**config.mk**
```make
export PLATFORM = ihp-sg13g2
export DESIGN_NAME = uart_receiver
export DESIGN_NICKNAME = d
export VERILOG_FILES = /design/src/rtl/uart_pkg.sv /design/src/rtl/uart_rx_tick.sv /design/src/rtl/uart_receiver.sv
export SDC_FILE = /design/constraint.sdc
export NUM_CORES = 1
export LEC_CHECK = 0
export ABC_AREA = 1
export ABC_CLOCK_PERIOD_IN_PS = 4330
export BUFFER_PORTS_ARGS = -buffer_cell sg13g2_buf_2
export CAP_MARGIN = 20
export CORE_AREA = 18 18 91 108
export DETAILED_ROUTE_END_ITERATION = 10
export DIE_AREA = 0 0 109 126
export PLACE_DENSITY = 0.7
export SYNTH_ARGS = -nofsm -noshare
export SYNTH_HDL_FRONTEND = slang
export SYNTH_HIERARCHICAL = 1
export SYNTH_SLANG_ARGS = --single-unit
```
**constraint.sdc**
```tcl
create_clock -name clk_50m -period 4.33 [get_ports clk_50m]
set_input_delay 0.433 -clock clk_50m [delete_from_list [all_inputs] [get_ports clk_50m]]
set_output_delay 0.433 -clock clk_50m [all_outputs]
set_load 0.01 [all_outputs]
```
**src/rtl/uart_pkg.sv**
```systemverilog
// Shared definitions for the UART receive path: FSM encoding, oversampling
// constants and the 2-of-3 vote used when UART_RX_MAJORITY_EN is defined.
package uart_pkg;

  typedef enum logic [1:0] {
    IDLE  = 2'd0,
    START = 2'd1,
    DATA  = 2'd2,
    STOP  = 2'd3
  } rx_state_e;

  // The sample-point constants below assume 16 ticks per bit.
  localparam int OVERSAMPLE = 16;
  localparam int SAMPLE_LO  = 7;
  localparam int SAMPLE_MID = 8;
  localparam int SAMPLE_HI  = 9;
  localparam int DATA_BITS  = 8;

  function automatic logic majority3(input logic a, input logic b, input logic c);
    return (a & b) | (a & c) | (b & c);
  endfunction

endpackage

```
**src/rtl/uart_rx_tick.sv**
```systemverilog
// Oversample tick generator: divides clk by CLK_FREQ/(BAUD*TICKS_PER_BIT)
// and emits a one-clock tick at the end of each division period. A clear
// re-phases the divider so the first tick of a frame lands a full period
// after the start edge.
module uart_rx_tick #(
  parameter int CLK_FREQ      = 50000000,
  parameter int BAUD          = 115200,
  parameter int TICKS_PER_BIT = uart_pkg::OVERSAMPLE
) (
  input  logic clk,
  input  logic rst_n,
  input  logic clear,
  output logic tick
);

  localparam int DIV   = CLK_FREQ / (BAUD * TICKS_PER_BIT);
  localparam int CNT_W = (DIV > 1) ? $clog2(DIV) : 1;
  localparam logic [CNT_W-1:0] LAST = CNT_W'(DIV - 1);

  logic [CNT_W-1:0] cnt;

  // Free-running divisor counter, synchronously cleared for phase alignment.
  // NOTE: state flops take non-blocking assignments so every flop samples
  // pre-edge values; blocking here would create order-dependent races.
  always_ff @(posedge clk or negedge rst_n) begin
    if (!rst_n) begin
      cnt <= '0;
    end else if (clear || (cnt == LAST)) begin
      cnt <= '0;
    end else begin
      cnt <= cnt + 1'b1;
    end
  end

  assign tick = (cnt == LAST) && !clear;

endmodule

```
**src/rtl/uart_receiver.sv**
```systemverilog
// UART 8N1 receiver in the clk_50m domain. Synchronises rx, detects the
// start edge, samples each bit mid-cell with a 16x tick and presents the
// byte with rdy / frame_err / overrun status.
// Optional build macro UART_RX_MAJORITY_EN: 2-of-3 vote over samples at
// scnt 7, 8 and 9 instead of a single sample at scnt 8.
module uart_receiver
  import uart_pkg::*;
#(
  parameter int CLK_FREQ   = 50000000,
  parameter int BAUD       = 115200,
  parameter int OVERSAMPLE = 16
) (
  input  logic       clk_50m,
  input  logic       reset_n,
  input  logic       rx,
  input  logic       rdy_clr,
  output logic [7:0] data_out,
  output logic       rdy,
  output logic       frame_err,
  output logic       overrun,
  output logic       rx_busy
);

  localparam int IDX_W = $clog2(DATA_BITS);
  localparam logic [IDX_W-1:0] LAST_IDX = IDX_W'(DATA_BITS - 1);
  localparam logic [3:0] S_MID = 4'(SAMPLE_MID);

  rx_state_e        state, state_nxt;
  logic             sync_ff, rx_s, prev_rx;
  logic [1:0]       sync_valid;
  logic             armed;
  logic             start_edge, tick, sample_pt, bit_val;
  logic [3:0]       scnt;
  logic [IDX_W-1:0] bit_idx;
  logic [7:0]       shreg;
  logic             shift_en, load_byte, set_ferr;

  // Two-flop synchroniser plus edge history; armed ensures the line has
  // really been seen high (not just the reset value) before a start counts.
  always_ff @(posedge clk_50m or negedge reset_n) begin
    if (!reset_n) begin
      sync_ff    <= 1'b1;
      rx_s       <= 1'b1;
      prev_rx    <= 1'b1;
      sync_valid <= '0;
      armed      <= 1'b0;
    end else begin
      sync_ff    <= rx;
      rx_s       <= sync_ff;
      prev_rx    <= rx_s;
      sync_valid <= {sync_valid[0], 1'b1};
      armed      <= armed | (sync_valid[1] & rx_s);
    end
  end

  assign start_edge = (state == IDLE) && armed && prev_rx && !rx_s;

  uart_rx_tick #(
    .CLK_FREQ     (CLK_FREQ),
    .BAUD         (BAUD),
    .TICKS_PER_BIT(OVERSAMPLE)
  ) u_tick (
    .clk  (clk_50m),
    .rst_n(reset_n),
    .clear(start_edge),
    .tick (tick)
  );

`ifdef UART_RX_MAJORITY_EN
  localparam logic [3:0] S_LO = 4'(SAMPLE_LO);
  localparam logic [3:0] S_HI = 4'(SAMPLE_HI);
  logic s_lo, s_mid;

  // Hold the two early votes; the third is rx_s at the decision tick.
  always_ff @(posedge clk_50m or negedge reset_n) begin
    if (!reset_n) begin
      s_lo  <= 1'b1;
      s_mid <= 1'b1;
    end else if (tick) begin
      if (scnt == S_LO)  s_lo  <= rx_s;
      if (scnt == S_MID) s_mid <= rx_s;
    end
  end

  assign sample_pt = tick && (scnt == S_HI);
  assign bit_val   = majority3(s_lo, s_mid, rx_s);
`else
  assign sample_pt = tick && (scnt == S_MID);
  assign bit_val   = rx_s;
`endif

  // FSM state register.
  always_ff @(posedge clk_50m or negedge reset_n) begin
    if (!reset_n) state <= IDLE;
    else          state <= state_nxt;
  end

  // Next-state and datapath strobes.
  // NOTE: every output of this block gets a default first; a path that
  // leaves one unassigned would infer a latch.
  always_comb begin
    state_nxt = state;
    shift_en  = 1'b0;
    load_byte = 1'b0;
    set_ferr  = 1'b0;
    unique case (state)
      IDLE:  if (start_edge) state_nxt = START;
      START: if (sample_pt)  state_nxt = bit_val ? IDLE : DATA;
      DATA: begin
        if (sample_pt) begin
          shift_en = 1'b1;
          if (bit_idx == LAST_IDX) state_nxt = STOP;
        end
      end
      STOP: begin
        if (sample_pt) begin
          state_nxt = IDLE;
          load_byte = bit_val;
          set_ferr  = !bit_val;
        end
      end
      default: state_nxt = IDLE;
    endcase
  end

  // Sample counter, bit index and LSB-first shift register.
  // NOTE: shreg and bit_idx are reset even though each frame overwrites
  // them before use; it keeps simulation X-free and costs nothing here.
  always_ff @(posedge clk_50m or negedge reset_n) begin
    if (!reset_n) begin
      scnt    <= '0;
      bit_idx <= '0;
      shreg   <= '0;
    end else begin
      if (start_edge)  scnt <= '0;
      else if (tick)   scnt <= scnt + 1'b1;
      if (start_edge)  bit_idx <= '0;
      else if (shift_en) bit_idx <= bit_idx + 1'b1;
      if (shift_en)    shreg <= {bit_val, shreg[7:1]};
    end
  end

  // Output registers; a completing byte wins over a same-cycle rdy_clr.
  always_ff @(posedge clk_50m or negedge reset_n) begin
    if (!reset_n) begin
      data_out  <= '0;
      rdy       <= 1'b0;
      frame_err <= 1'b0;
      overrun   <= 1'b0;
    end else if (load_byte) begin
      data_out  <= shreg;
      rdy       <= 1'b1;
      frame_err <= 1'b0;
      overrun   <= rdy && !rdy_clr;
    end else begin
      if (set_ferr) frame_err <= 1'b1;
      if (rdy_clr) begin
        rdy     <= 1'b0;
        overrun <= 1'b0;
      end
    end
  end

  assign rx_busy = (state != IDLE);

endmodule

```
==> impl_metrics.json <==
{
  "tritoncts": "built",
  "postCtsResizedCells": 0,
  "layout_common_cells": "39 x dfrbpq_1, 35 x nand2_1, 17 x inv_1, 17 x nor2_1, 15 x buf_2",
  "status": "complete, no violations",
  "cpPeakStageDelay_ns": 0.23,
  "seq_area_mm2": 0.00191,
  "grt_usage": 0.0456,
  "wire_per_inst_um": 19.9,
  "drc_errors": 0,
  "clkTransAtPathRegs_ns": 0.04,
  "drv_fanout": 0,
  "die_h_um": 126,
  "seq_area_frac_synth": 0.627,
  "combPwrFrac": 0.085,
  "io_buffers": 15,
  "num_antenna_cells": 0,
  "die_x_um": 109,
  "ys_types": 22,
  "pwr_density_cell_mw_per_mm2": 225,
  "cts.sinks": 39,
  "wl_metal2_um": 2170,
  "p_int_mw": 0.631,
  "min_to": "sync_valid[1]",
  "synth_cells": 172,
  "hp-class": "flip-flop to flip-flop",
  "rsz0062_at_grt": "false",
  "crit_start": "state[1]",
  "sw_frac_of_total": 0.166,
  "slew_headroom": 0.906,
  "ant_nets": 0,
  "dpl_cell_area_mm2": 0.00322,
  "critPathRequiredTime_ns": 4.42,
  "htree_levels": 3,
  "ff2ff_setup_slack_ns": 2.44,
  "vias": 1182,
  "report.final.slew_viol_count": 0,
  "clock_path_buffers": 2,
  "routed_wl_um": 4030,
  "start_util": 0.484,
  "crit_slowest_cell": "dfrbpq_1",
  "fin_skew_ns": 0.00688,
  "drive_gt1_frac": 0.158,
  "area_growth_pct": 10.1,
  "synth.net_count": 176,
  "min-delay-start": "sync_valid[0]",
  "row_count": 23,
  "finalSetupTns_ns": 0,
  "ioPinCount": 16,
  "power_switching_mw": 0.125,
  "r2r_start": "state[1]",
  "place_hpwl_um": 3130,
  "arrival_ns": 1.99,
  "reg2reg_depth": 11,
  "hold_buffers": 0,
  "layout_commonest_cell": "dfrbpq_1",
  "tightest_slew_ns": 0.235,
  "cts_buffers": 9,
  "syn_area_mm2": 0.00305,
  "fin_nets": 208,
  "avgSynthCellArea_um2": 17.7,
  "firstDrtPassIters": 4,
  "nFillCells": 344,
  "ir_drop_mv": 4.83,
  "cp_max_fo": 8,
  "multi_input_area_um2": 989,
  "root_buffer": "buf_4",
  "crit_path_end_kind": "flip-flop",
  "gp_congestion": 0.482,
  "die-area_mm2": 0.0137,
  "timing.fmax_ghz": 0.528,
  "grt_antenna_before_repair": 0,
  "wl_metal3_um": 1790,
  "setup_viol": 0,
  "core_area_mm2": 0.00630,
  "cts_setup_buffers": 0,
  "ys_warn_count": 4,
  "min_period_ns": 1.89,
  "first_iter_violations": 68,
  "final_area_mm2": 0.00336,
  "startpoint_type": "flip-flop",
  "path_cells": "inv_1 -> nand2_1 -> nand2b_1 -> inv_1 -> nor2_1 -> nand3_1 -> nor3_2 -> nand2_2 -> buf_1 -> buf_1 -> a21oi_1",
  "grt.overflow.total": 0,
  "seq_power_share": 0.715,
  "clk-insertion-delay-late_ns": 0.22,
  "p_clk_frac": 0.200,
  "period_share": 0.437,
  "p_leak_nw": 201,
  "grt_first_pass_wirelength_um": 6890,
  "tapCellCount": 0,
  "grt_max_degree": 9,
  "critical_path_class": "flip-flop to flip-flop",
  "dr_wl_metal4_um": 65,
  "via_per_inst": 5.82,
  "r2r_end": "shreg[6]",
  "ys_ff_latch": 39,
  "hold_viol": 0,
  "min_path_cells": 0,
  "grt_pass1_vias": 1241,
  "maxCapViolCount": 0
}
through the flow:
| step | hold slack, ns | instances | setup slack, ns | power, mW | utilization |
|---|---|---|---|---|---|
| global placement | 0.184 | 193 | 2.59 | 0.608 | 0.511 |
| finish | 0.195 | 203 | 2.44 | 0.756 | 0.533 |
| floorplan | 0.184 | 172 | 2.91 | 0.590 | - |
| CTS | 0.195 | 203 | 2.46 | 0.761 | 0.533 |
| global route | 0.204 | 203 | 2.21 | 0.783 | 0.533 |
| detailed placement | 0.184 | 193 | 2.48 | 0.611 | 0.511 |
registers in the layout, summed over array words and instances, names as in the netlist:
register	flops
frame_err	1
rdy	1
bit_idx	3
sync_ff	1
state	2
u_tick/cnt	5
bit_val	1
overrun	1
sync_valid	2
data_out	8
shreg	8
scnt	4
prev_rx	1
armed	1
critical path: cells and delay by family (launching register included):
family	cells	cell delay, ns
AO/OA/AOI/OAI	1	0.11
buffers and inverters	4	0.54
AND/OR/NAND/NOR	6	0.88
flip-flops	1	0.23
how the worst max path moves through the flow:
stage,to
3_3_place_gp,shreg[1]
3_5_place_dp,shreg[4]
4_1_cts,shreg[6]
6_report,shreg[6]
5_1_grt,shreg[6]
2_1_floorplan,shreg[0]
metal layers:
layer / vias to the layer above / part of all wire / track usage
Metal1: 648 / - / -
Metal2: 522 / 0.54 / 0.119
Metal3: 12 / 0.44 / 0.0707
Metal4: 0 / 0.016 / 0
Metal5: - / 0 / 0
kinds of logic (layout without fill, tap and decap cells):
group,Yosys count,count (layout),synth area share
other,1,1,0.00238
flip-flops,39,39,0.627
XOR/XNOR,5,5,0.0238
AO/OA/AOI/OAI,14,14,0.0429
AND/OR/NAND/NOR,91,91,0.258
buffers and inverters,22,53,0.0464
cells in the mapped netlist:
master | n | area (um^2)
dfrbpq_1 | 39 | 1910
nand2_1 | 35 | 254
nor2_1 | 17 | 123
inv_1 | 16 | 87.1
nand4_1 | 12 | 131
nand3_1 | 8 | 72.6
a21oi_1 | 7 | 63.5
o21ai_1 | 6 | 54.4
nor2b_1 | 5 | 45.4
nor3_1 | 5 | 45.4
buf_1 | 4 | 29.0
xnor2_1 | 3 | 43.5
nand2_2 | 2 | 21.8
nand2b_1 | 2 | 18.1
nand2b_2 | 2 | 29.0
nor3_2 | 2 | 32.7
xor2_1 | 2 | 29.0
a21o_1 | 1 | 12.7
buf_4 | 1 | 14.5
inv_4 | 1 | 10.9
nor2b_2 | 1 | 12.7
tiehi | 1 | 7.26
power groups by stage:
stage          Clock [mW]  Sequential (mW)  Combinational (mW)
4_1_cts             0.155            0.541              0.0648
3_5_place_dp            0            0.546              0.0643
5_1_grt             0.168            0.544              0.0715
2_1_floorplan           0            0.543              0.0474
3_3_place_gp            0            0.546              0.0624
6_report            0.151            0.541              0.0639
final cells by class:
cell class                 instances  share of cell area
clock buffer                       9              0.0389
clock inverter                     1             0.00162
inverter                          17              0.0292
multi-input combinational        110               0.295
sequential                        39               0.569
tie                                1             0.00216
timing repair buffer              26              0.0643
(Power assumes the default switching activity.)
